This design was run with modified .lib files in place of the original ASAP7 PDK's. Gate delays, capacitances and power were changed (see the excerpt below), so these are not the results of the original ASAP7. The PDK's .lef, .gds and wire RC files are unchanged.

<file path="config.mk">
export PLATFORM = asap7
export DESIGN_NAME = uart_rx_frame_parser
export DESIGN_NICKNAME = d
export VERILOG_FILES = /design/src/rtl/uart_pkg.sv /design/src/rtl/uart_frame_chk.sv /design/src/rtl/uart_rx_frame_parser.sv
export SDC_FILE = /design/constraint.sdc
export NUM_CORES = 1
export LEC_CHECK = 0
export BC_NLDM_LIB_FILES = /design/modified/asap7sc7p5t_AO_RVT_FF_nldm_211120.lib /design/modified/asap7sc7p5t_INVBUF_RVT_FF_nldm_220122.lib /design/modified/asap7sc7p5t_OA_RVT_FF_nldm_211120.lib /design/modified/asap7sc7p5t_SIMPLE_RVT_FF_nldm_211120.lib /design/modified/asap7sc7p5t_SEQ_RVT_FF_nldm_220123.lib
export BUFFER_PORTS_ARGS = -buffer_cell BUFx2_ASAP7_75t_R
export CAP_MARGIN = 15
export CORE_ASPECT_RATIO = 1.1
export CORE_UTILIZATION = 67
export CORNER = BC
export CTS_BUF_LIST = BUFx8_ASAP7_75t_R BUFx16f_ASAP7_75t_R
export DETAILED_ROUTE_END_ITERATION = 12
export GPL_TIMING_DRIVEN = 0
export PLACE_DENSITY = 0.95
export SYNTH_ARGS = -nofsm -noshare
export SYNTH_HDL_FRONTEND = slang
export SYNTH_SLANG_ARGS = --single-unit
</file>
<file path="constraint.sdc">
# times in ps, capacitances in fF
create_clock -name clk -period 930 [get_ports clk]
set_input_delay 46.5 -clock clk [delete_from_list [all_inputs] [get_ports clk]]
set_output_delay 46.5 -clock clk [all_outputs]
set_load 2 [all_outputs]
</file>
<file path="src/rtl/uart_pkg.sv">
// Shared definitions for the UART frame parser: FSM states, error codes,
// default SOF marker and the CRC-8 step used when UART_FRAME_CRC8_EN is set.
package uart_pkg;

    typedef enum logic [2:0] {
        ST_IDLE    = 3'd0,
        ST_LEN     = 3'd1,
        ST_PAYLOAD = 3'd2,
        ST_CHK     = 3'd3,
        ST_SEND    = 3'd4
    } state_t;

    localparam logic [2:0] ERR_NONE    = 3'd0;
    localparam logic [2:0] ERR_LEN_BAD = 3'd1;
    localparam logic [2:0] ERR_CHK_BAD = 3'd2;
    localparam logic [2:0] ERR_TIMEOUT = 3'd3;
    localparam logic [2:0] ERR_OVERRUN = 3'd4;

    localparam logic [7:0] SOF_DEFAULT = 8'h55;
    localparam logic [7:0] CRC8_POLY   = 8'h07;

    // One byte of CRC-8, MSB first, no reflection.
    function automatic logic [7:0] crc8_step(input logic [7:0] crc, input logic [7:0] din);
        logic [7:0] c;
        c = crc ^ din;
        for (int i = 0; i < 8; i++) begin
            c = c[7] ? ((c << 1) ^ CRC8_POLY) : (c << 1);
        end
        return c;
    endfunction

endpackage

</file>
<file path="src/rtl/uart_frame_chk.sv">
// Frame check accumulator: additive sum, or CRC-8 when UART_FRAME_CRC8_EN is defined.
// load restarts the accumulation with din as the first byte; upd folds in din.
module uart_frame_chk
    import uart_pkg::*;
(
    input  logic       clk,
    input  logic       rst_n,
    input  logic       clr,
    input  logic       load,
    input  logic       upd,
    input  logic [7:0] din,
    output logic [7:0] acc
);

    logic [7:0] seed;
    logic [7:0] nxt;

    // Seed is zero on load so the first byte goes through the same step.
    always_comb seed = load ? 8'h00 : acc;

`ifdef UART_FRAME_CRC8_EN
    // Bytewise CRC-8 update.
    always_comb nxt = crc8_step(seed, din);
`else
    // Modulo-256 sum update.
    always_comb nxt = seed + din;
`endif

    // Accumulator register.
    always_ff @(posedge clk or negedge rst_n) begin
        if (!rst_n) begin
            acc <= 8'h00;
        end else if (clr) begin
            acc <= 8'h00;
        end else if (load || upd) begin
            acc <= nxt;
        end
    end

endmodule

</file>
<file path="src/rtl/uart_rx_frame_parser.sv">
// Assembles SOF/LEN/payload/CHK frames from UART bytes, buffers the payload and
// streams it out on valid/ready once the check byte verifies.
// Build option: UART_FRAME_CRC8_EN selects CRC-8 instead of the additive check.
module uart_rx_frame_parser
    import uart_pkg::*;
#(
    parameter logic [7:0]  SOF_BYTE     = SOF_DEFAULT,
    parameter int unsigned MAX_LEN      = 16,
    parameter int unsigned TIMEOUT_CLKS = 86810
) (
    input  logic                         clk,
    input  logic                         rst_n,
    input  logic [7:0]                   rx_data,
    input  logic                         rx_done,
    output logic [7:0]                   m_data,
    output logic                         m_valid,
    input  logic                         m_ready,
    output logic                         m_last,
    output logic [$clog2(MAX_LEN+1)-1:0] frame_len,
    output logic                         frame_ok,
    output logic                         err_pulse,
    output logic [2:0]                   err_code
);

    localparam int unsigned LEN_W = $clog2(MAX_LEN + 1);
    localparam int unsigned PTR_W = (MAX_LEN > 1) ? $clog2(MAX_LEN) : 1;
    localparam int unsigned TMO_W = (TIMEOUT_CLKS > 1) ? $clog2(TIMEOUT_CLKS) : 1;

    state_t             state_q, state_d;
    logic [PTR_W-1:0]   wr_ptr_q, wr_ptr_d;
    logic [PTR_W-1:0]   rd_ptr_q, rd_ptr_d;
    logic [LEN_W-1:0]   len_d;
    logic [TMO_W-1:0]   tmo_q, tmo_d;
    logic [7:0]         m_data_d;
    logic               m_valid_d, m_last_d, frame_ok_d, err_pulse_d;
    logic [2:0]         err_code_d;
    logic               chk_clr, chk_load, chk_upd, mem_we;
    logic [7:0]         acc;
    logic [7:0]         mem_q [MAX_LEN];

    uart_frame_chk u_chk (
        .clk   (clk),
        .rst_n (rst_n),
        .clr   (chk_clr),
        .load  (chk_load),
        .upd   (chk_upd),
        .din   (rx_data),
        .acc   (acc)
    );

    // Payload buffer; contents are don't-care after reset.
    always_ff @(posedge clk) begin
        if (mem_we) begin
            mem_q[wr_ptr_q] <= rx_data;
        end
    end

    // Next-state, pointer, timer and registered-output logic.
    always_comb begin
        state_d     = state_q;
        wr_ptr_d    = wr_ptr_q;
        rd_ptr_d    = rd_ptr_q;
        len_d       = frame_len;
        tmo_d       = tmo_q;
        frame_ok_d  = 1'b0;
        err_pulse_d = 1'b0;
        err_code_d  = err_code;
        chk_clr     = 1'b0;
        chk_load    = 1'b0;
        chk_upd     = 1'b0;
        mem_we      = 1'b0;

        // Inter-byte timer; an arriving byte always beats expiry.
        if (state_q == ST_LEN || state_q == ST_PAYLOAD || state_q == ST_CHK) begin
            if (rx_done) begin
                tmo_d = '0;
            end else if (tmo_q == TMO_W'(TIMEOUT_CLKS - 1)) begin
                tmo_d       = '0;
                state_d     = ST_IDLE;
                err_pulse_d = 1'b1;
                err_code_d  = ERR_TIMEOUT;
            end else begin
                tmo_d = tmo_q + TMO_W'(1);
            end
        end

        case (state_q)
            ST_IDLE: begin
                chk_clr = 1'b1;
                tmo_d   = '0;
                if (rx_done && rx_data == SOF_BYTE) begin
                    state_d = ST_LEN;
                end
            end
            ST_LEN: begin
                if (rx_done) begin
                    if (rx_data == 8'h00 || rx_data > 8'(MAX_LEN)) begin
                        state_d     = ST_IDLE;
                        err_pulse_d = 1'b1;
                        err_code_d  = ERR_LEN_BAD;
                    end else begin
                        len_d    = LEN_W'(rx_data);
                        wr_ptr_d = '0;
                        chk_load = 1'b1;
                        state_d  = ST_PAYLOAD;
                    end
                end
            end
            ST_PAYLOAD: begin
                if (rx_done) begin
                    mem_we   = 1'b1;
                    chk_upd  = 1'b1;
                    wr_ptr_d = wr_ptr_q + PTR_W'(1);
                    if (LEN_W'(wr_ptr_q) == frame_len - LEN_W'(1)) begin
                        state_d = ST_CHK;
                    end
                end
            end
            ST_CHK: begin
                if (rx_done) begin
                    if (rx_data == acc) begin
                        state_d    = ST_SEND;
                        rd_ptr_d   = '0;
                        frame_ok_d = 1'b1;
                    end else begin
                        state_d     = ST_IDLE;
                        err_pulse_d = 1'b1;
                        err_code_d  = ERR_CHK_BAD;
                    end
                end
            end
            ST_SEND: begin
                if (rx_done) begin
                    err_pulse_d = 1'b1;
                    err_code_d  = ERR_OVERRUN;
                end
                if (m_valid && m_ready) begin
                    if (m_last) begin
                        state_d = ST_IDLE;
                    end else begin
                        rd_ptr_d = rd_ptr_q + PTR_W'(1);
                    end
                end
            end
            default: begin
                state_d = ST_IDLE;
            end
        endcase

        m_valid_d = (state_d == ST_SEND);
        m_data_d  = m_valid_d ? mem_q[rd_ptr_d] : 8'h00;
        m_last_d  = m_valid_d && (LEN_W'(rd_ptr_d) == len_d - LEN_W'(1));
    end

    // State, pointers and all outputs.
    always_ff @(posedge clk or negedge rst_n) begin
        if (!rst_n) begin
            state_q   <= ST_IDLE;
            wr_ptr_q  <= '0;
            rd_ptr_q  <= '0;
            tmo_q     <= '0;
            frame_len <= '0;
            m_valid   <= 1'b0;
            m_data    <= 8'h00;
            m_last    <= 1'b0;
            frame_ok  <= 1'b0;
            err_pulse <= 1'b0;
            err_code  <= ERR_NONE;
        end else begin
            state_q   <= state_d;
            wr_ptr_q  <= wr_ptr_d;
            rd_ptr_q  <= rd_ptr_d;
            tmo_q     <= tmo_d;
            frame_len <= len_d;
            m_valid   <= m_valid_d;
            m_data    <= m_data_d;
            m_last    <= m_last_d;
            frame_ok  <= frame_ok_d;
            err_pulse <= err_pulse_d;
            err_code  <= err_code_d;
        end
    end

endmodule

</file>
<file path="asap7_excerpts/config.mk">
# From asap7/config.mk (excerpt)
# A value set with ?= is a default, which the design's own settings replace.
export DONT_USE_CELLS          = *x1p*_ASAP7* *xp*_ASAP7*
export DONT_USE_CELLS          += SDF* ICG*
export MIN_ROUTING_LAYER       ?= M2
export MIN_CLK_ROUTING_LAYER   ?= M4
export MAX_ROUTING_LAYER       ?= M7
</file>
<file path="asap7_excerpts/tech.lef">
# From asap7/lef/asap7_tech_1x_201209.lef (excerpt)
LAYER M1
  TYPE ROUTING ;
  DIRECTION VERTICAL ;
  PITCH 0.036 ;
  WIDTH 0.018 ;
END M1
LAYER M2
  TYPE ROUTING ;
  DIRECTION HORIZONTAL ;
  WIDTH 0.018 ;
  PITCH 0.045 0.036 ;
END M2
LAYER M3
  TYPE ROUTING ;
  DIRECTION VERTICAL ;
  PITCH 0.036 ;
  WIDTH 0.018 ;
END M3
LAYER M4
  TYPE ROUTING ;
  DIRECTION HORIZONTAL ;
  PITCH 0.048 ;
  WIDTH 0.024 ;
END M4
LAYER M5
  TYPE ROUTING ;
  DIRECTION VERTICAL ;
  PITCH 0.048 ;
  WIDTH 0.024 ;
END M5
LAYER M6
  TYPE ROUTING ;
  DIRECTION HORIZONTAL ;
  PITCH 0.064 ;
  WIDTH 0.032 ;
END M6
LAYER M7
  TYPE ROUTING ;
  DIRECTION VERTICAL ;
  PITCH 0.064 ;
  WIDTH 0.032 ;
  TYPE ROUTING ;
  DIRECTION VERTICAL ;
END M7
# From asap7/lef/asap7sc7p5t_28_R_1x_220121a.lef (excerpt)
SITE asap7sc7p5t
  CLASS CORE ;
  SIZE 0.054 BY 0.270 ;
END asap7sc7p5t
</file>
<file path="asap7_excerpts/setRC.tcl">
# From asap7/setRC.tcl (excerpt)
# Resistance in kohm and capacitance in fF, per um of wire. Final timing uses extracted values instead.
set_layer_rc -layer M2 -resistance 4.62311E-02 -capacitance 1.84542E-01
set_layer_rc -layer M3 -resistance 3.63251E-02 -capacitance 1.53955E-01
set_layer_rc -layer M4 -resistance 2.03083E-02 -capacitance 1.89434E-01
set_layer_rc -layer M5 -resistance 1.93005E-02 -capacitance 1.71593E-01
set_layer_rc -layer M6 -resistance 1.18619E-02 -capacitance 1.76146E-01
set_layer_rc -layer M7 -resistance 1.25311E-02 -capacitance 1.47030E-01
set_wire_rc -signal -resistance 3.23151E-02 -capacitance 1.73323E-01
set_wire_rc -clock -resistance 5.13971E-02 -capacitance 1.44549E-01
</file>
<file path="asap7_excerpts/modified/cells.lib">
/* Modified .lib (not the original ASAP7 values) */
/* An excerpt, not the whole library; the values are the modified ones that the flow read. Cells:
   for some kinds of gate, the type with the most instances after synthesis (run 1). Some cells of
   the worst setup path after synthesis (run 1) are included. Delay tables are given for some arcs
   of that path, cut to the rows and columns near its slews and loads. The other tables are samples,
   cut to their first index points. Units and nominal conditions, the same in each file, are given
   once. Other cells, attributes and tables are omitted. */
/* /design/modified/asap7sc7p5t_AO_RVT_FF_nldm_211120.lib (modified) */
library (asap7sc7p5t_AO_RVT_FF_nldm_211120) {
  delay_model : table_lookup;
  capacitive_load_unit (1,ff);
  leakage_power_unit : "1pW";
  time_unit : "1ps";
  voltage_unit : "1V";
  input_threshold_pct_fall : 50;
  input_threshold_pct_rise : 50;
  nom_voltage : 0.77;
  output_threshold_pct_fall : 50;
  output_threshold_pct_rise : 50;
  slew_lower_threshold_pct_fall : 10;
  slew_lower_threshold_pct_rise : 10;
  slew_upper_threshold_pct_fall : 90;
  slew_upper_threshold_pct_rise : 90;
  lu_table_template (delay_template_7x7_x1) {
    variable_1 : input_net_transition;
    variable_2 : total_output_net_capacitance;
  }
  power_lut_template (power_template_7x7_x1) {
    variable_1 : input_transition_time;
    variable_2 : total_output_net_capacitance;
  }
  cell (AO21x1_ASAP7_75t_R) {
    area : 0.08748;
    leakage_power () {
      value : 71.3531;
    }
    pin (Y) {
      direction : output;
      function : "(A1 * A2) + (B)";
      max_capacitance : 46.08;
      timing () {
        related_pin : "A2";
        timing_sense : positive_unate;
        timing_type : combinational;
        cell_rise (delay_template_7x7_x1) {
          index_1 ("20, 40");
          index_2 ("0.72, 1.44");
          values ( \
            "27.5819, 31.6004", \
            "32.2519, 36.2473" \
          );
        }
      }
      internal_power () {
        related_pin : "B";
        when : "(!A1 * !A2)";
        rise_power (power_template_7x7_x1) {
          index_1 ("5, 10, 20");
          index_2 ("0.72, 1.44");
          values ( \
            "0.137019, 0.143465", \
            "0.13044, 0.135744", \
            "0.126588, 0.131396" \
          );
        }
      }
    }
    pin (A1) {
      direction : input;
      capacitance : 0.657208;
    }
    pin (A2) {
      direction : input;
      capacitance : 0.672223;
    }
    pin (B) {
      direction : input;
      capacitance : 0.672531;
    }
  }
}
/* /design/modified/asap7sc7p5t_INVBUF_RVT_FF_nldm_220122.lib (modified) */
library (asap7sc7p5t_INVBUF_RVT_FF_nldm_211120) {
  lu_table_template (delay_template_7x7_x1) {
    variable_1 : input_net_transition;
    variable_2 : total_output_net_capacitance;
  }
  cell (BUFx2_ASAP7_75t_R) {
    area : 0.0729;
    leakage_power () {
      value : 44.3591;
    }
    pin (Y) {
      direction : output;
      function : "A";
      max_capacitance : 92.16;
      timing () {
        related_pin : "A";
        timing_sense : positive_unate;
        timing_type : combinational;
        cell_rise (delay_template_7x7_x1) {
          index_1 ("10, 20");
          index_2 ("1.44, 2.88, 5.76, 11.52");
          values ( \
            "20.7, 24.0219, 29.9311, 41.1035", \
            "24.6351, 27.9363, 33.8305, 45.0013" \
          );
        }
      }
    }
    pin (A) {
      direction : input;
      capacitance : 0.802088;
    }
  }
  cell (INVx1_ASAP7_75t_R) {
    area : 0.04374;
    leakage_power () {
      value : 24.4622;
    }
    pin (Y) {
      direction : output;
      function : "!A";
      max_capacitance : 46.08;
    }
    pin (A) {
      direction : input;
      capacitance : 0.642693;
    }
  }
  cell (INVx2_ASAP7_75t_R) {
    area : 0.05832;
    pin (Y) {
      direction : output;
      function : "!A";
      max_capacitance : 92.16;
      timing () {
        related_pin : "A";
        timing_sense : negative_unate;
        timing_type : combinational;
        cell_rise (delay_template_7x7_x1) {
          index_1 ("40, 80");
          index_2 ("1.44, 2.88, 5.76");
          values ( \
            "21.7364, 29.6032, 41.897", \
            "29.1901, 39.9251, 56.2975" \
          );
        }
      }
    }
    pin (A) {
      direction : input;
      capacitance : 1.24122;
    }
  }
  cell (INVx3_ASAP7_75t_R) {
    area : 0.0729;
    pin (Y) {
      direction : output;
      function : "!A";
      max_capacitance : 92.16;
      timing () {
        related_pin : "A";
        timing_sense : negative_unate;
        timing_type : combinational;
        cell_fall (delay_template_7x7_x1) {
          index_1 ("20, 40, 80");
          index_2 ("2.88, 5.76, 11.52");
          values ( \
            "16.3093, 22.9074, 33.0902", \
            "20.5457, 29.4283, 42.9975", \
            "25.6927, 37.5867, 55.7317" \
          );
        }
      }
    }
    pin (A) {
      direction : input;
      capacitance : 1.84188;
    }
  }
}
/* /design/modified/asap7sc7p5t_OA_RVT_FF_nldm_211120.lib (modified) */
library (asap7sc7p5t_OA_RVT_FF_nldm_211120) {
  lu_table_template (delay_template_7x7_x1) {
    variable_1 : input_net_transition;
    variable_2 : total_output_net_capacitance;
  }
  cell (OA211x2_ASAP7_75t_R) {
    area : 0.11664;
    leakage_power () {
      value : 50.5402;
    }
    pin (Y) {
      direction : output;
      function : "(A1 * B * C) + (A2 * B * C)";
      max_capacitance : 92.16;
      timing () {
        related_pin : "A2";
        timing_sense : positive_unate;
        timing_type : combinational;
        cell_rise (delay_template_7x7_x1) {
          index_1 ("10, 20");
          index_2 ("1.44, 2.88");
          values ( \
            "34.5942, 39.5148", \
            "39.4659, 44.3531" \
          );
        }
      }
    }
    pin (A1) {
      direction : input;
      capacitance : 0.508696;
    }
    pin (A2) {
      direction : input;
      capacitance : 0.536194;
    }
    pin (B) {
      direction : input;
      capacitance : 0.410796;
    }
    pin (C) {
      direction : input;
      capacitance : 0.420425;
    }
  }
}
/* /design/modified/asap7sc7p5t_SIMPLE_RVT_FF_nldm_211120.lib (modified) */
library (asap7sc7p5t_SIMPLE_RVT_FF_nldm_250407) {
  lu_table_template (delay_template_7x7) {
    variable_1 : input_net_transition;
    variable_2 : total_output_net_capacitance;
  }
  power_lut_template (power_template_7x7) {
    variable_1 : input_transition_time;
    variable_2 : total_output_net_capacitance;
  }
  cell (AND3x1_ASAP7_75t_R) {
    area : 0.08748;
    cell_leakage_power : 58.6789;
    leakage_power () {
      value : 58.6789;
    }
    pin (Y) {
      direction : output;
      function : "(A * B * C)";
      max_capacitance : 46.08;
    }
    pin (A) {
      direction : input;
      capacitance : 0.757854;
    }
    pin (B) {
      direction : input;
      capacitance : 0.710439;
    }
    pin (C) {
      direction : input;
      capacitance : 0.748684;
    }
  }
  cell (AND4x1_ASAP7_75t_R) {
    area : 0.10206;
    pin (Y) {
      direction : output;
      function : "(A * B * C * D)";
      max_capacitance : 46.08;
      timing () {
        related_pin : "D";
        timing_sense : positive_unate;
        timing_type : combinational;
        cell_rise (delay_template_7x7) {
          index_1 ("40, 80");
          index_2 ("2.88, 5.76, 11.52");
          values ( \
            "58.466, 73.7413, 101.801", \
            "62.5644, 78.0053, 106.302" \
          );
        }
      }
    }
    pin (A) {
      direction : input;
      capacitance : 0.762804;
    }
    pin (B) {
      direction : input;
      capacitance : 0.712076;
    }
    pin (C) {
      direction : input;
      capacitance : 0.710049;
    }
    pin (D) {
      direction : input;
      capacitance : 0.730865;
    }
  }
  cell (MAJx2_ASAP7_75t_R) {
    area : 0.13122;
    cell_leakage_power : 103.259;
    leakage_power () {
      value : 103.259;
    }
    pin (Y) {
      direction : output;
      function : "(A * B) + (A * C) + (B * C)";
      max_capacitance : 92.16;
      timing () {
        related_pin : "A";
        timing_sense : positive_unate;
        timing_type : combinational;
        cell_rise (delay_template_7x7) {
          index_1 ("5, 10, 20");
          index_2 ("1.44, 2.88");
          values ( \
            "23.6116, 27.2646", \
            "25.6637, 29.3111", \
            "29.7231, 33.3596" \
          );
        }
      }
    }
    pin (A) {
      direction : input;
      capacitance : 0.851515;
    }
    pin (B) {
      direction : input;
      capacitance : 1.6134;
    }
    pin (C) {
      direction : input;
      capacitance : 1.38941;
    }
  }
  cell (NAND2x1_ASAP7_75t_R) {
    area : 0.08748;
    cell_leakage_power : 39.4323;
    leakage_power () {
      value : 39.4323;
    }
    pin (Y) {
      direction : output;
      function : "(!A) + (!B)";
      max_capacitance : 46.08;
      timing () {
        related_pin : "A";
        timing_sense : negative_unate;
        timing_type : combinational;
        cell_rise (delay_template_7x7) {
          index_1 ("5, 10, 20");
          index_2 ("0.72, 1.44");
          values ( \
            "12.6406, 15.9042", \
            "15.3122, 18.5954", \
            "20.0397, 23.9462" \
          );
        }
      }
    }
    pin (A) {
      direction : input;
      capacitance : 1.29478;
    }
    pin (B) {
      direction : input;
      capacitance : 1.29666;
    }
  }
  cell (NOR2x1_ASAP7_75t_R) {
    area : 0.08748;
    cell_leakage_power : 44.038;
    leakage_power () {
      value : 44.038;
    }
    pin (Y) {
      direction : output;
      function : "(!A * !B)";
      max_capacitance : 46.08;
      timing () {
        related_pin : "A";
        timing_sense : negative_unate;
        timing_type : combinational;
        cell_rise (delay_template_7x7) {
          index_1 ("5, 10, 20");
          index_2 ("0.72, 1.44, 2.88");
          values ( \
            "10.5712, 13.5144, 19.2709", \
            "12.47, 15.5072, 21.2925", \
            "14.9163, 18.5374, 24.9659" \
          );
        }
      }
      internal_power () {
        related_pin : "B";
        rise_power (power_template_7x7) {
          index_1 ("5, 10, 20");
          index_2 ("0.72, 1.44");
          values ( \
            "0.483705, 0.494883", \
            "0.471276, 0.480547", \
            "0.46908, 0.473784" \
          );
        }
      }
    }
    pin (A) {
      direction : input;
      capacitance : 1.14391;
    }
    pin (B) {
      direction : input;
      capacitance : 1.1594;
    }
  }
  cell (OR3x1_ASAP7_75t_R) {
    area : 0.08748;
    cell_leakage_power : 47.3244;
    leakage_power () {
      value : 47.3244;
    }
    pin (Y) {
      direction : output;
      function : "(A) + (B) + (C)";
      max_capacitance : 46.08;
      timing () {
        related_pin : "A";
        timing_sense : positive_unate;
        timing_type : combinational;
        cell_rise (delay_template_7x7) {
          index_1 ("5, 10, 20");
          index_2 ("0.72, 1.44, 2.88");
          values ( \
            "13.5803, 16.4099, 21.7135", \
            "15.4934, 18.3265, 23.6403", \
            "18.1065, 20.9804, 26.367" \
          );
        }
      }
    }
    pin (A) {
      direction : input;
      capacitance : 0.875951;
    }
    pin (B) {
      direction : input;
      capacitance : 0.821671;
    }
    pin (C) {
      direction : input;
      capacitance : 0.865999;
    }
  }
  cell (TIEHIx1_ASAP7_75t_R) {
    area : 0.04374;
    cell_leakage_power : 0.735119;
    leakage_power () {
      value : 0.735119;
    }
    pin (H) {
      direction : output;
      function : "1";
    }
  }
  cell (XNOR2x2_ASAP7_75t_R) {
    area : 0.16038;
    cell_leakage_power : 142.016;
    leakage_power () {
      value : 142.016;
    }
    pin (Y) {
      direction : output;
      function : "(A * B) + (!A * !B)";
      max_capacitance : 92.16;
      timing () {
        related_pin : "A";
        timing_sense : non_unate;
        timing_type : combinational;
        cell_rise (delay_template_7x7) {
          index_1 ("5, 10, 20");
          index_2 ("1.44, 2.88, 5.76");
          values ( \
            "37.3235, 41.4049, 48.7323", \
            "39.4033, 43.4943, 50.8144", \
            "43.0432, 47.129, 54.468" \
          );
        }
      }
    }
    pin (A) {
      direction : input;
      capacitance : 1.14717;
    }
    pin (B) {
      direction : input;
      capacitance : 1.0752;
    }
  }
}
/* /design/modified/asap7sc7p5t_SEQ_RVT_FF_nldm_220123.lib (modified) */
library (asap7sc7p5t_SEQ_RVT_FF_nldm_220123) {
  lu_table_template (delay_template_7x7) {
    variable_1 : input_net_transition;
    variable_2 : total_output_net_capacitance;
  }
  power_lut_template (passive_power_template_7x1) {
    variable_1 : input_transition_time;
  }
  cell (DFFASRHQNx1_ASAP7_75t_R) {
    area : 0.37908;
    pin (QN) {
      direction : output;
      function : "IQN";
      max_capacitance : 46.08;
      timing () {
        related_pin : "CLK";
        timing_sense : non_unate;
        timing_type : rising_edge;
        cell_fall (delay_template_7x7) {
          index_1 ("5, 10");
          index_2 ("5.76, 11.52, 23.04");
          values ( \
            "89.6599, 114.362, 158.457", \
            "92.1006, 116.802, 160.859" \
          );
        }
      }
    }
    pin (CLK) {
      direction : input;
      capacitance : 0.69435;
    }
    pin (D) {
      direction : input;
      capacitance : 0.860332;
    }
    pin (RESETN) {
      direction : input;
      capacitance : 1.10801;
    }
    pin (SETN) {
      direction : input;
      capacitance : 1.60695;
    }
    ff (IQN,IQNN) {
      clear : "!SETN";
      clocked_on : "CLK";
      next_state : "!D";
      preset : "!RESETN";
    }
  }
  cell (DFFHQNx1_ASAP7_75t_R) {
    area : 0.2916;
    leakage_power () {
      value : 90.4188;
    }
    pin (QN) {
      direction : output;
      function : "IQN";
      max_capacitance : 46.08;
    }
    pin (CLK) {
      direction : input;
      capacitance : 0.720374;
      internal_power () {
        when : "(!D * !QN)";
        fall_power (passive_power_template_7x1) {
          index_1 ("5, 10");
          values ( \
            "0.664244, 0.658882" \
          );
        }
      }
    }
    pin (D) {
      direction : input;
      capacitance : 0.857463;
    }
    ff (IQN,IQNN) {
      clocked_on : "CLK";
      next_state : "!D";
    }
  }
}
</file>
# results with the modified .lib
* Word level (Yosys, flattened, before mapping)
Memory sizes are Yosys's and may differ from the RTL's.
Index checks and enable logic that the tools add are counted.
** Storage, ports and cells
- Memories kept :: 1
- RAM bits :: 128
- Logic and storage cells :: 108
- Output and inout port bits :: 20
- Register bits after elaboration :: 56
- Bits of input ports :: 12
** Memories
- mem_q :: words 16, width 8, read ports 1, clocked after memory_dff 0, write ports 1, RTL line uart_rx_frame_parser.sv:39 : logic [7:0] mem_q [MAX_LEN];
** Operators by class
- Magnitude comparators :: 1
- Reduce and logical (&&, ||, !) cells :: 13
- Eq/ne operators :: 13
- Muxes and demuxes :: 62
- $add $sub $neg :: 6
** Operators by type and width (number)
- 17-bit two-way mux :: 4
- 3-bit two-way mux :: 19
- 8-bit two-way mux :: 4
- 4-bit two-way mux :: 7
- 1-bit two-way mux :: 19
- 17-bit by 1-bit adder with 17-bit output (second input constant) :: 1
- 17-bit equality test (second input constant) :: 1
- 4-bit case mux with 2 select lines :: 2
- 5-bit two-way mux :: 3
- 3-bit case mux with 5 select lines :: 1
- 4-bit by 5-bit equality test with 1-bit output :: 2
- 5-bit by 1-bit subtractor with 5-bit output (second input constant) :: 2
- 3-bit case mux with 3 select lines :: 1
- 4-bit by 1-bit adder with 4-bit output (second input constant) :: 2
- 8-bit adder :: 1
- 8-bit by 7-bit equality test with 1-bit output (second input constant) :: 1
- 8-bit equality test :: 1
- 8-bit by 5-bit greater-than comparator with 1-bit output (second input constant) :: 1
- 8-bit logical NOT :: 1
- 3-bit by 2-bit equality test with 1-bit output (second input constant) :: 2
- 3-bit equality test (second input constant) :: 2
- 2-bit inequality test (second input constant) :: 3
- 2-bit nonzero test :: 3
- 1-bit logical OR :: 4
- 6 further kinds :: 8

* Depth between registers and ports, before layout
Gate-level depths: netlist (run 1).
- Depth after elaboration :: 9
- Depth in mapped cells :: 12
- Gate-level depth less buffers :: 9

* By module
From an unflattened synthesis (run 1), not the netlist that was laid out.
** Second synthesis, totals
- Cell total of the unflattened synthesis :: 1101
- Area total of the unflattened synthesis :: 146.748 um2
** Modules (own cells, without submodules)
- uart_rx_frame_parser :: cells each 998, seq. area each 55.142 um2, instances 1, area an instance 134.121 um2
- uart_frame_chk :: cells each 103, seq. area each 3.033 um2, instances 1, area an instance 12.626 um2

* Worst setup path after synthesis (run 1)
No wires, ideal clock.
- Kind :: reg-to-reg
- Start :: register state_q[0]
- End :: register m_data[0]
- Path buffers :: 3
- Required time :: 905.8 ps
- Slack :: 414.9 ps
- Period minus slack after synthesis :: 515.1 ps
- Cell stages (with the launch flop) :: 12
- Setup time :: 24.2 ps
- Data arrival time :: 490.9 ps
- Cells stage by stage :: DFFASRHQNx1 -> INVx2 -> AND4x1 -> AO32x1 -> BUFx2 -> BUFx3 -> BUFx3 -> INVx3 -> OAI21x1 -> AO21x1 -> OA211x2 -> OA21x2
** Between the ends
- Elaborated cells on any way between the ends :: 22
- Those cells by class :: eq/ne: 5; mux: 13; reduce/logical: 3; memory: 1
** RTL lines
- from (decl) :: RTL line uart_rx_frame_parser.sv:29 : state_t state_q, state_d;
- from (signal assigned) :: RTL line uart_rx_frame_parser.sv:170 : state_q <= state_d;
- 3-bit equality test / 3-bit by 2-bit equality test with 1-bit output (equally long branches) :: RTL line uart_rx_frame_parser.sv:87 : case (state_q)
- 4-bit case mux with 2 select lines (*) :: RTL line uart_rx_frame_parser.sv:87
- via rd_ptr_d[0] :: RTL line uart_rx_frame_parser.sv:31 : logic [PTR_W-1:0] rd_ptr_q, rd_ptr_d;
- memory read 16 x 8 bit (*)
- 8-bit two-way mux (*) :: RTL line uart_rx_frame_parser.sv:151 : m_data_d = m_valid_d ? mem_q[rd_ptr_d] : 8'h00;
- via m_data_d[0] :: RTL line uart_rx_frame_parser.sv:34 : logic [7:0] m_data_d;
- to (signal assigned) :: RTL line uart_rx_frame_parser.sv:176 : m_data <= m_data_d;
- to (decl) :: RTL line uart_rx_frame_parser.sv:15 : output logic [7:0] m_data,
Mark *: on every way through the listed nets, which the timed path passes. The rest lies on a longest branch.
A chain may end at the register's enable or synchronous reset.

* Worst setup path in the final report (run 1)
- Start :: register state_q[0]
- End :: register m_data[5]
Same word-level chain as after synthesis.

* Cells and area after synthesis (run 1), for the excerpt's cell types
** Instances and area
- AO21x1 :: number 166, area of all instances 14.522 um2
- DFFHQNx1 :: number 128, area of all instances 37.325 um2
- NOR2x1 :: number 124, area of all instances 10.848 um2
- INVx1 :: number 111, area of all instances 4.855 um2
- NAND2x1 :: number 88, area of all instances 7.698 um2
- BUFx2 :: number 77, area of all instances 5.613 um2
- OA211x2 :: number 69, area of all instances 8.048 um2
- AND3x1 :: number 56, area of all instances 4.899 um2
- DFFASRHQNx1 :: number 55, area of all instances 20.849 um2
- OR3x1 :: number 38, area of all instances 3.324 um2
- AND4x1 :: number 14, area of all instances 1.429 um2
- XNOR2x2 :: number 10, area of all instances 1.604 um2
- INVx2 :: number 3, area of all instances 0.175 um2
- MAJx2 :: number 2, area of all instances 0.262 um2
- INVx3 :: number 2, area of all instances 0.146 um2
- TIEHIx1 :: number 1, area of all instances 0.044 um2
- other types (25) :: number 159, area of all instances 18.473 um2
- total :: number 1103, area of all instances 140.114 um2

* Slew, load and delay along the worst setup path after synthesis (run 1)
No wires, ideal clock.
** Start of the path
- Kind :: reg-to-reg
- Clock arrival at the launching flip-flop :: 0.0 ps
** Arcs
- DFFASRHQNx1 :: pins CLK->QN, edges rise->fall, input slew 0.0 ps, load capacitance 7.41 fF, cell delay 94.3 ps
- INVx2 :: pins A->Y, edges fall->rise, input slew 76.3 ps, load capacitance 3.41 fF, cell delay 41.9 ps
- AND4x1 :: pins D->Y, edges rise->rise, input slew 51.6 ps, load capacitance 3.08 fF, cell delay 60.7 ps
- AO32x1 :: pins A1->Y, edges rise->rise, input slew 44.7 ps, load capacitance 0.80 fF, cell delay 43.6 ps
- BUFx2 :: pins A->Y, edges rise->rise, input slew 18.1 ps, load capacitance 4.97 fF, cell delay 31.5 ps
- BUFx3 :: pins A->Y, edges rise->rise, input slew 25.7 ps, load capacitance 9.66 fF, cell delay 36.0 ps
- BUFx3 :: pins A->Y, edges rise->rise, input slew 32.5 ps, load capacitance 8.94 fF, cell delay 36.9 ps
- INVx3 :: pins A->Y, edges rise->fall, input slew 30.8 ps, load capacitance 8.97 fF, cell delay 33.1 ps
- OAI21x1 :: pins A2->Y, edges fall->rise, input slew 42.3 ps, load capacitance 0.67 fF, cell delay 22.9 ps
- AO21x1 :: pins A2->Y, edges rise->rise, input slew 27.9 ps, load capacitance 0.54 fF, cell delay 28.4 ps
- OA211x2 :: pins A2->Y, edges rise->rise, input slew 12.6 ps, load capacitance 0.61 fF, cell delay 33.0 ps
- OA21x2 :: pins A2->Y, edges rise->rise, input slew 13.8 ps, load capacitance 0.86 fF, cell delay 28.6 ps
** At the end point
- Data arrival time :: 490.9 ps
- Required time :: 905.8 ps
- Slack :: 414.9 ps

# results with the modified .lib
==> results of run 1 <==
per-stage QoR:
step / utilization / instance area, um^2 / setup slack [ps] / power, mW
floorplan: - / 142 / 415 / 0.347
global placement: 0.726 / 148 / 357 / 0.361
detailed placement: 0.729 / 148 / 353 / 0.364
CTS: 0.772 / 157 / 342 / 0.762
global route: 0.772 / 157 / 326 / 0.776
finish: 0.772 / 157 / 332 / 0.763
logic make-up after synthesis:
family	after synthesis	share of synthesized area
and+or+nand+nor	386	0.247
buffers and inverters	197	0.0795
other	1	0.000312
adders and majority gates	2	0.00187
AOI/OAI and AO/OA	314	0.232
DFF	183	0.415
xor gates and xnor gates	20	0.0236
metal layers:
layer	up-vias	routed length [um]	global-route usage	part of all wire
M6	0	7	0	0.0022
M3	923	1670	0.305	0.53
M7	-	0	0	0
M4	97	401	0.0365	0.13
M5	6	110	0.0405	0.035
M1	3869	-	-	-
M2	5548	940	0.297	0.30
cell type report:
cell class	instances	area, um^2	area share
Clock buffer	18	5.63	0.0358
Buffer	81	5.96	0.0379
Sequential cell	183	58.2	0.370
Tap cell	110	3.21	0.0204
Clock inverter	14	2.83	0.0180
Timing Repair Buffer	37	3.08	0.0196
Multi-Input combinational cell	722	70.8	0.450
Inverter	116	5.18	0.0329
Tie cell	55	2.41	0.0153
cells in the final DEF (no fill, tap or decap), types with 2 or more instances in the layout:
| cell | synthesis | routed |
|---|---|---|
| AND2x2 | 20 | 20 |
| AND3x1 | 56 | 56 |
| AND4x1 | 14 | 14 |
| AND5x1 | 5 | 5 |
| AO211x2 | 3 | 3 |
| AO21x1 | 166 | 166 |
| AO221x1 | 6 | 6 |
| AO32x1 | 6 | 6 |
| AOI211x1 | 3 | 3 |
| AOI21x1 | 7 | 7 |
| AOI22x1 | 3 | 3 |
| BUFx12f | 0 | 2 |
| BUFx16f | 0 | 17 |
| BUFx2 | 77 | 112 |
| BUFx3 | 4 | 4 |
| CKINVDCx10 | 0 | 3 |
| DFFASRHQNx1 | 55 | 55 |
| DFFHQNx1 | 128 | 128 |
| INVx1 | 111 | 111 |
| INVx2 | 3 | 3 |
| INVx3 | 2 | 2 |
| INVx4 | 0 | 2 |
| INVx5 | 0 | 4 |
| MAJx2 | 2 | 2 |
| NAND2x1 | 88 | 88 |
| NAND3x1 | 2 | 2 |
| NOR2x1 | 124 | 124 |
| OA211x2 | 69 | 69 |
| OA21x2 | 31 | 31 |
| OAI21x1 | 14 | 14 |
| OAI22x1 | 2 | 2 |
| OR2x2 | 26 | 26 |
| OR3x1 | 38 | 38 |
| OR4x1 | 7 | 7 |
| OR5x1 | 3 | 3 |
| TIEHIx1 | 1 | 55 |
| XNOR2x2 | 10 | 10 |
| XOR2x1 | 7 | 7 |
| XOR2x2 | 3 | 3 |
flip-flops by register name, summed over array words and instances (netlist names), 2 cells and up:
name       cells
mem_q        128
tmo_q         17
m_data         8
u_chk.acc      8
frame_len      5
rd_ptr_q       4
wr_ptr_q       4
err_code       3
state_q        2
worst paths after layout:
check / slack [ps] / cells after the start / from / end
max: 332 / 11 / state_q[0]$_DFF_PN0_ / m_data[5]$_DFF_PN0_
min: 5 / 4 / rx_done / err_code[2]$_DFF_PN0_
max in group asynchronous: 840 / 6 / rst_n / tmo_q[12]$_DFFE_PN0P_
max reg2reg: 332 / 11 / state_q[0]$_DFF_PN0_ / m_data[5]$_DFF_PN0_
min in group asynchronous: 15 / 5 / rst_n / u_chk.acc[4]$_DFFE_PN0P_
min reg2reg: 88 / 2 / mem_q[15][1]$_DFFE_PP_ / mem_q[15][1]$_DFFE_PP_
worst reg2reg max path: cells and delay by family (launching register included):
family	cells	stage delay, ps
DFF	1	108
and+or+nand+nor	1	64
buffers and inverters	5	219
AOI/OAI and AO/OA	5	185
where the power goes:
part	leakage [nW]	internal, mW	switching, mW
Sequential	13.4	0.258	0.0149
Combinational	52.1	0.0360	0.0482
Clock	4.19	0.221	0.185
timing repair:
| item | 4_1_cts | 5_1_grt |
|---|---|---|
| hold buffers | 5 | 0 |
| setup buffers | 0 | 0 |
| hold endpoints to repair | 22 | 0 |
| resized for setup | 0 | 0 |
==> impl_metrics.csv, run 1 <==
group,metric,value,unit
pwr,power_density,4850,nW/um^2
floorplanning,die_w,15.8,um
timing,finalCritPeriodShare,0.643,
critical_path,cp_data_required_time,1008,ps
routing,wl_per_cell,2.35,um
final_layout,stdcell_count,1336,
worst_hold_path,min_path_type,"primary input to flop",
clock_network,cts_buffers,17,
synth,ys_top_cells_by_area,"DFFHQNx1 27%, DFFASRHQNx1 15%, AO21x1 10%, NOR2x1 7.7%, OA211x2 5.7%",
synth,postSynthCellCount,1103,
place,routabilityCongestion,0.619,
critical_path,crit_fanout,10,
critical_path,path_cells,"INVx2, AND4x1, AO32x1, BUFx2, BUFx3, BUFx3, INVx3, OAI21x1, AO21x1, OA211x2, OA21x2",
place,dp_hpwl,2.14,mm
global_routing,grt_pass1_wl,4.85,mm
critical_path,start_kind,"flop",
final_layout,drive_above_1_share,0.264,
critical_path,cp_top_family,"buffers and inverters",
clock_network,clkTransAtPathRegs,20,ps
synth,yosysMostFrequentCell,"AO21x1",
pwr,leakagePower,69.7,nW
timing,holdWs,5.43,ps
critical_path,cpPeakStageDelay,108,ps
synth,synth_area_per_cell,0.127,um^2
routing,num_vias,10400,
critical_path,worst-path-buf-inv,5,
clock_network,clock_latency,106,ps
synth,syn_area,140,um^2
critical_path,crit_slowest_cell,"DFFASRHQNx1",
synth,yosysTopAreaCell,"DFFHQNx1",
synth,ys_ff_latch,183,
clock_network,cts_sinks,183,
timing,min_period,598,ps
timing,final-setup-viol-count,0,
routing,via_per_inst,7.82,
final_layout,nets,1225,
job,drv_cap,0,
timing,hold_violations,0,
clock_network,cts_buffer_depth,2,
global_routing,grt_max_degree,24,
floorplanning,row_count,55,
floorplanning,die_h,17.2,um
global_routing,overflow,0,
timing,worst_pin_slew,132,ps
place,portBuffers,30,
final_layout,fill_cells,863,
synth,synth-main-ff-cell,"DFFHQNx1",
global_routing,grt_usage,0.140,
routing,drc,0,
critical_path,critPathCaptureType,"flop",
global_routing,first_global_vias,9524,
routing,ant_nets,0,
timing,drv_slew,0,
routing,drt_pass1_iterations,4,
timing,max-slew-margin-rel,0.586,
critical_path,cp.arrival,676,ps
synth,synth_common_cells,"166 x AO21x1, 128 x DFFHQNx1, 124 x NOR2x1, 111 x INVx1, 88 x NAND2x1",
synth,synth_top_area_frac,0.266,
floorplanning,fp.coreArea,204,um^2
timing,fin_skew,12.3,ps
floorplanning,fp.dieArea,271,um^2
floorplanning,io_pins,32,
timing,finalSetupTns,0,ps
clock_network,cts_max_level,4,
timing,rsz0062_at_grt,"false",
synth,seq_area_frac_synth,0.415,
pwr,vdd_ir_drop_max,2.85,mV
routing,wl,3.13,mm
outcome,status,"complete, no violations",
final_layout,syn2layout_area_growth,12.2,%
floorplanning,start_util,0.688,
synth,synth_cell_type_count,41,
timing,fmax,1670,MHz
synth,ys_warn_count,1,
synth,async_flop_share,0.301,
critical_path,cp_common_cell,"BUFx3",
clock_network,cts_tree,"done",
clock_network,cts_root_buf,"BUFx8",
place,dp.cells,1299,
final_layout,diodes,0,
routing,drtIter0Drc,372,
critical_path,setup.worst_path.class,"flop to flop",
No activity file was read; power rests on OpenSTA's default activity.
==> inputs of run 2 (changes only) <==
Settings changed: CORE_UTILIZATION 67 to 62, PLACE_DENSITY 0.95 to 0.91.
Clock period 930 ps to 605 ps, I/O delays scaled along.
# results with the modified .lib
==> run 2 against run 1 <==
  * Flip-flop and latch count did not move
  * Via count fell by 2.6%
  * Largest power group unchanged
  * Sequential share of layout area fell by 0.31 points
  * Critical path type unchanged
  * First-iteration DRC count down 28%
  * Combinational power is 53% higher
  * Register-to-register slack got worse by 320 ps
  * Power increased by 56%
==> impl_metrics.csv, run 2 (synthesized netlist as in run 1, its figures left out) <==
group,metric,value,unit
final_layout,largest_register_ffs,128,
floorplanning,fp.coreArea,223,um^2
global_routing,first_global_vias,9367,
pwr,leakagePower,69.9,nW
final_layout,largestRegisters,"mem_q: 128 flops, tmo_q: 17 flops",
global_routing,grt_util_m3,0.274,
floorplanning,die_w,16.3,um
routing,drtIter0Drc,269,
place,dp.cells,1305,
routing,via_per_inst,7.55,
routing,drt_pass1_iterations,4,
global_routing,use_m4,0.0273,
clock_network,cts_buffers,17,
pwr,power_density,7490,nW/um^2
timing,fmax,1700,MHz
clock_network,cts_sinks,183,
clock_network,holdBufCountCts,9,
floorplanning,fp.dieArea,290,um^2
routing,wl_per_cell,2.22,um
timing,hold_violations,0,
place,dp_hpwl,2.10,mm
worst_hold_path,min_path_type,"primary input to flop",
clock_network,cts_root_buf,"BUFx8",
final_layout,stdcell_count,1347,
floorplanning,row_count,58,
outcome,status,"complete, no violations",
place,routabilityCongestion,0.600,
floorplanning,io_pins,32,
clock_network,clock_latency,103,ps
final_layout,nets,1230,
job,drv_cap,0,
timing,worst_pin_slew,128,ps
global_routing,grt_max_degree,24,
timing,min_period,589,ps
floorplanning,die_h,17.8,um
clock_network,clkTransAtPathRegs,21,ps
final_layout,fin_util,0.710,
timing,rsz0062_at_grt,"false",
global_routing,grt_pass1_wl,4.68,mm
routing,ant_nets,0,
critical_path,timing.rr.end,"m_data[2]$_DFF_PN0_",
floorplanning,start_util,0.628,
clock_network,cts_max_level,4,
clock_network,cts-resized-gates,0,
final_layout,finalInstanceArea,159,um^2
final_layout,syn2layout_area_growth,13.2,%
critical_path,startpoint,"state_q[0]$_DFF_PN0_",
clock_network,cts_buffer_depth,2,
routing,wl,2.99,mm
critical_path,critPathCaptureType,"flop",
critical_path,reg2reg_depth,11,
worst_hold_path,hold_path_depth,3,
timing,drv_slew,0,
critical_path,start_kind,"flop",
timing,finalSetupTns,0,ps
final_layout,diodes,0,
timing,fin_skew,9.27,ps
critical_path,cp.arrival,668,ps
routing,drc,0,
critical_path,crit_fanout,10,
routing,num_vias,10200,
final_layout,final_common_cell,"AO21x1",
global_routing,overflow,0,
place,portBuffers,30,
timing,finalCritPeriodShare,0.974,
timing,max-slew-margin-rel,0.599,
global_routing,grt_usage,0.126,
pwr,vdd_ir_drop_max,3.70,mV
final_layout,top_register,"mem_q",
final_layout,drive_above_1_share,0.267,
critical_path,r2r_start,"state_q[0]$_DFF_PN0_",
final_layout,layout_common_cells,"166 x AO21x1, 128 x DFFHQNx1, 124 x NOR2x1, 117 x BUFx2, 111 x INVx1",
critical_path,setup.worst_path.class,"flop to flop",
timing,final-setup-viol-count,0,
critical_path,rrSetupSlack,16,ps
critical_path,critPathCapture,"m_data[2]$_DFF_PN0_",
clock_network,post-cts-setup-buffers,0,
global_routing,gr-max-usage-layer,"M2",
place,dpl_cell_area,149,um^2
global_routing,use_m2,0.285,
clock_network,cts_tree,"done",
critical_path,cp_data_required_time,684,ps
[run 2: cell types whose count changed in the layout (fill, tap and decap cells not counted)]
cell	delta
CKINVDCx8	+2
INVx6	-1
INVx3	+1
CKINVDCx6p67	+2
CKINVDCx10	-1
BUFx2	+5
BUFx8	+2
INVx4	-1
INVx5	-4
[run 2: final cells by class]
| cell class | count | area (um^2) |
|---|---|---|
| Sequential cell | 183 | 58.2 |
| Fill cell | 1025 | 64.7 |
| Clock inverter | 12 | 3.28 |
| Timing Repair Buffer | 42 | 3.44 |
| Multi-Input combinational cell | 722 | 70.8 |
| Clock buffer | 20 | 5.98 |
| Tap cell | 116 | 3.38 |
| Buffer | 81 | 5.96 |
| Tie cell | 55 | 2.41 |
| Inverter | 116 | 5.18 |
[run 2: critical path, cell delays in order (launching register included)]
cell and delay, ps:
DFFASRHQNx1 109, INVx2 47, AND4x1 64, AO32x1 46
BUFx2 34, BUFx3 41, BUFx3 43, INVx3 43
OAI21x1 30, AO21x1 34, OA211x2 37, OA21x2 30
[run 2: stage by stage]
| stage | power [mW] | setup slack, ps | hold WS [ps] |
|---|---|---|---|
| finish | 1.19 | 15.9 | 5.20 |
| floorplan | 0.534 | 89.9 | 3.37 |
| global route | 1.21 | 1.07 | 5.94 |
| CTS | 1.18 | 21.9 | 1.28 |
| detailed placement | 0.559 | 30.3 | 38.6 |
| global placement | 0.555 | 33.5 | 77.2 |
[run 2: per-layer routing]
metal / wire [um] / vias to the layer above
M7: 0 / -
M6: 0 / 0
M5: 57 / 0
M4: 397 / 58
M3: 1570 / 746
M2: 971 / 5482
M1: - / 3882
[run 2: worst min path at each step]
stage	end	startpoint	slack, ps
after floorplan	err_code[0]$_DFF_PN0_	rst_n	3
final	u_chk.acc[7]$_DFFE_PN0P_	rx_data[7]	5
after global placement	err_code[2]$_DFF_PN0_	rx_done	77
after CTS	u_chk.acc[4]$_DFFE_PN0P_	rst_n	1
after global routing	u_chk.acc[7]$_DFFE_PN0P_	rx_data[7]	6
after detailed placement	u_chk.acc[4]$_DFFE_PN0P_	rst_n	39
[run 2: report_power, final]
group          switching, mW  leakage, nW  internal [mW]
Combinational         0.0731         52.2         0.0559
Sequential            0.0223         13.4          0.397
Clock                  0.285         4.26          0.355
==> inputs of run 3 (changes only) <==
Settings changed: CORE_UTILIZATION 62 to 63, PLACE_DENSITY 0.91 to 0.92, SYNTH_HIERARCHICAL set to 1, SYNTH_MINIMUM_KEEP_SIZE set to 0.
# results with the modified .lib
==> run 3 against run 2 <==
  * Die area rose by 2.7%
  * Sequential share of layout area decreased by 2.0 points
  * Utilization rose by 2.9 points
  * Critical path type unchanged
  * The run now ends with setup timing unresolved
  * Highest routed layer unchanged
==> impl_metrics.csv, run 3 <==
group,metric,value,unit
timing,final-setup-viol-count,1,
synth,ys_warn_count,33,
timing,finalSetupTns,-24.1,ps
synth,postSynthCellCount,1101,
final_layout,register_area,58.2,um^2
clock_network,cts_buffers,17,
place,portBuffers,30,
critical_path,timing.rr.end,"u_chk/acc[6]$_DFFE_PN0P_",
timing,fin_skew,10.2,ps
pwr,vdd_ir_drop_max,4.28,mV
pwr,p_sw_frac,0.317,
routing,wl,3.32,mm
global_routing,grt_max_degree,21,
routing,drtIter0Drc,335,
place,dpl_cell_area,155,um^2
routing,num_vias,11000,
synth,ys_ff_latch,183,
timing,max-slew-margin-rel,0.635,
critical_path,critPathCaptureType,"flop",
critical_path,cp_data_required_time,698,ps
routing,via_per_inst,8.10,
pwr,p_clk_frac,0.577,
pwr,combPwrFrac,0.081,
routing,drc,0,
synth,synth_area_per_cell,0.133,um^2
final_layout,top_register,"mem_q",
floorplanning,fp.dieArea,298,um^2
final_layout,layout_common_cells,"159 x AO21x1, 139 x NOR2x1, 128 x DFFHQNx1, 107 x BUFx2, 85 x AND3x1",
timing,worst_pin_slew,117,ps
clock_network,clkTransAtPathRegs,24,ps
synth,ys_top_cells_by_area,"DFFHQNx1 25%, DFFASRHQNx1 14%, AO21x1 9.5%, NOR2x1 8.3%, AND3x1 5.1%",
floorplanning,die_h,18.0,um
clock_network,cts_tree,"done",
routing,wl_per_cell,2.44,um
synth,seq_area_frac_synth,0.396,
outcome,status,"finished, violations left",
timing,holdWs,4.11,ps
pwr,leakagePower,77.0,nW
global_routing,overflow,0,
critical_path,cp.arrival,722,ps
critical_path,start_kind,"flop",
timing,rsz0062_at_grt,"true",
critical_path,crit_slowest_cell,"DFFASRHQNx1",
clock_network,cts_root_buf,"BUFx8",
final_layout,largest_register_ffs,128,
synth,async_flop_share,0.301,
worst_hold_path,min_path_type,"primary input to flop",
critical_path,rrSetupSlack,-24,ps
critical_path,setup.worst_path.class,"flop to flop",
clock_network,cts_buffer_depth,2,
clock_network,cts_sinks,183,
routing,drt_pass1_iterations,4,
place,dp_hpwl,2.27,mm
final_layout,syn2layout_area_growth,14.2,%
synth,yosysMostFrequentCell,"AO21x1",
critical_path,reg2reg_depth,14,
final_layout,finalInstanceArea,168,um^2
routing,ant_nets,0,
timing,drv_slew,0,
floorplanning,start_util,0.648,
outcome,violations,"setup timing",
synth,synth_top_area_frac,0.254,
floorplanning,row_count,58,
timing,min_period,629,ps
critical_path,startpoint,"m_valid$_DFF_PN0_",
final_layout,final_common_cell,"AO21x1",
global_routing,grt_pass1_wl,5.13,mm
final_layout,fill_cells,939,
timing,finalCritPeriodShare,1.04,
synth,synth-main-ff-cell,"DFFHQNx1",
pwr,p_int,788,uW
clock_network,cts_max_level,4,
floorplanning,fp.coreArea,227,um^2
pwr,switching_power,365,uW
pwr,power_density,6880,nW/um^2
critical_path,critPathCapture,"u_chk/acc[6]$_DFFE_PN0P_",
final_layout,diodes,0,
final_layout,drive_above_1_share,0.283,
synth,synth_cell_type_count,54,
clock_network,clock_latency,105,ps
timing,fmax,1590,MHz
timing,hold_violations,0,
synth,syn_area,147,um^2
timing,fin_ws,-24.1,ps
final_layout,multiInputGateArea,77.6,um^2
synth,synth_common_cells,"159 x AO21x1, 140 x NOR2x1, 128 x DFFHQNx1, 85 x AND3x1, 71 x INVx1",
global_routing,first_global_vias,9978,
critical_path,path_cells,"INVx2, OR4x2, OR3x2, INVx5, NOR2x2, AND2x4, FAx1, INVx1, OA21x2, AO22x2, OA211x2, AO221x1, AND3x1, OR5x1",
job,drv_cap,0,
global_routing,grt_usage,0.133,
floorplanning,io_pins,32,
critical_path,crit_fanout,5,
final_layout,largestRegisters,"mem_q: 128 flops, tmo_q: 17 flops",
critical_path,r2r_start,"m_valid$_DFF_PN0_",
floorplanning,die_w,16.6,um
place,routabilityCongestion,0.623,
pwr,seqPwrFrac,0.343,
critical_path,cpPeakStageDelay,81,ps
synth,yosysTopAreaCell,"DFFHQNx1",
final_layout,nets,1247,
## run 3: changes by cell type after synthesis, moves of 18 or more
| cell | delta |
|---|---|
| AOI21x1 | +23 |
| INVx1 | -40 |
| OA211x2 | -43 |
| NAND2x1 | -63 |
| AND3x1 | +29 |
| AO221x1 | +18 |
## run 3: routing by layer
metal  up-vias  global-route usage  routed length, um  share of wire
M6           0                   0                  0              0
M5           0              0.0278                 64          0.019
M7           -                   0                  0              0
M4          72              0.0272                382           0.11
M1        4039                   -                  -              -
M3         895               0.301               1790           0.54
M2        6034               0.286               1090           0.33
## run 3: stage by stage
step | std cells | setup slack, ps | power [mW] | utilization
finish | 1363 | -24.1 | 1.15 | 0.739
global route | 1363 | -33.3 | 1.17 | 0.739
CTS | 1358 | -44.4 | 1.15 | 0.737
detailed placement | 1302 | -106 | 0.498 | 0.685
global placement | 1300 | -98.1 | 0.495 | 0.683
floorplan | 1154 | -62.1 | 0.480 | -
## run 3: power by group through the flow
stage	Sequential, mW	Combinational (mW)	Clock, mW
5_1_grt	0.396	0.0959	0.678
3_3_place_gp	0.410	0.0855	0
3_5_place_dp	0.410	0.0884	0
2_1_floorplan	0.408	0.0714	0
4_1_cts	0.395	0.0914	0.663
6_report	0.395	0.0930	0.665
## run 3: logic make-up after synthesis
logic type	after synthesis	share of synthesized area
buf+inv	169	0.0752
simple gates	378	0.238
fa+ha+maj	1	0.00139
xor+xnor	29	0.0319
compound gates	339	0.257
other cells	2	0.000596
flops	183	0.396
## run 3: worst max-delay path, delay by kind of cell, from the launching register on
family / cells / cell delay [ps]
and+or+nand+nor: 6 / 228
AOI/OAI and AO/OA: 4 / 185
buffers and inverters: 3 / 90
DFF: 1 / 81
adders and majority gates: 1 / 30
## run 3: worst min path at each step
stage	cells after the start	startpoint	to	slack, ps
after floorplan	0	rst_n	err_code[0]$_DFF_PN0_	3
after global placement	2	rx_done	err_code[2]$_DFF_PN0_	74
after detailed placement	1	rst_n	u_chk/acc[5]$_DFFE_PN0P_	45
after CTS	3	rx_data[4]	mem_q[14][4]$_DFFE_PP_	1
after global routing	3	rx_data[5]	u_chk/acc[5]$_DFFE_PN0P_	4
final	4	rx_data[5]	u_chk/acc[5]$_DFFE_PN0P_	4
## run 3: final cells by class
type                    count  area share
plain buffers              82      0.0403
clock buffers              20      0.0365
clock inverters            12      0.0227
inverters                  85      0.0252
multi-input cells         747       0.463
flip-flops and latches    183       0.347
well taps                 116      0.0202
tie cells                  55      0.0144
repair buffers             63      0.0306
## run 3: what timing repair did
| action | 4_1_cts | 5_1_grt |
|---|---|---|
| endpoints found under the setup margin | 4 | 1 |
| hold buffers | 14 | 0 |
| pin swaps | 3 | 7 |
| gates resized for setup | 1 | 2 |
| hold endpoints to repair | 34 | 0 |
| setup buffers | 10 | 7 |
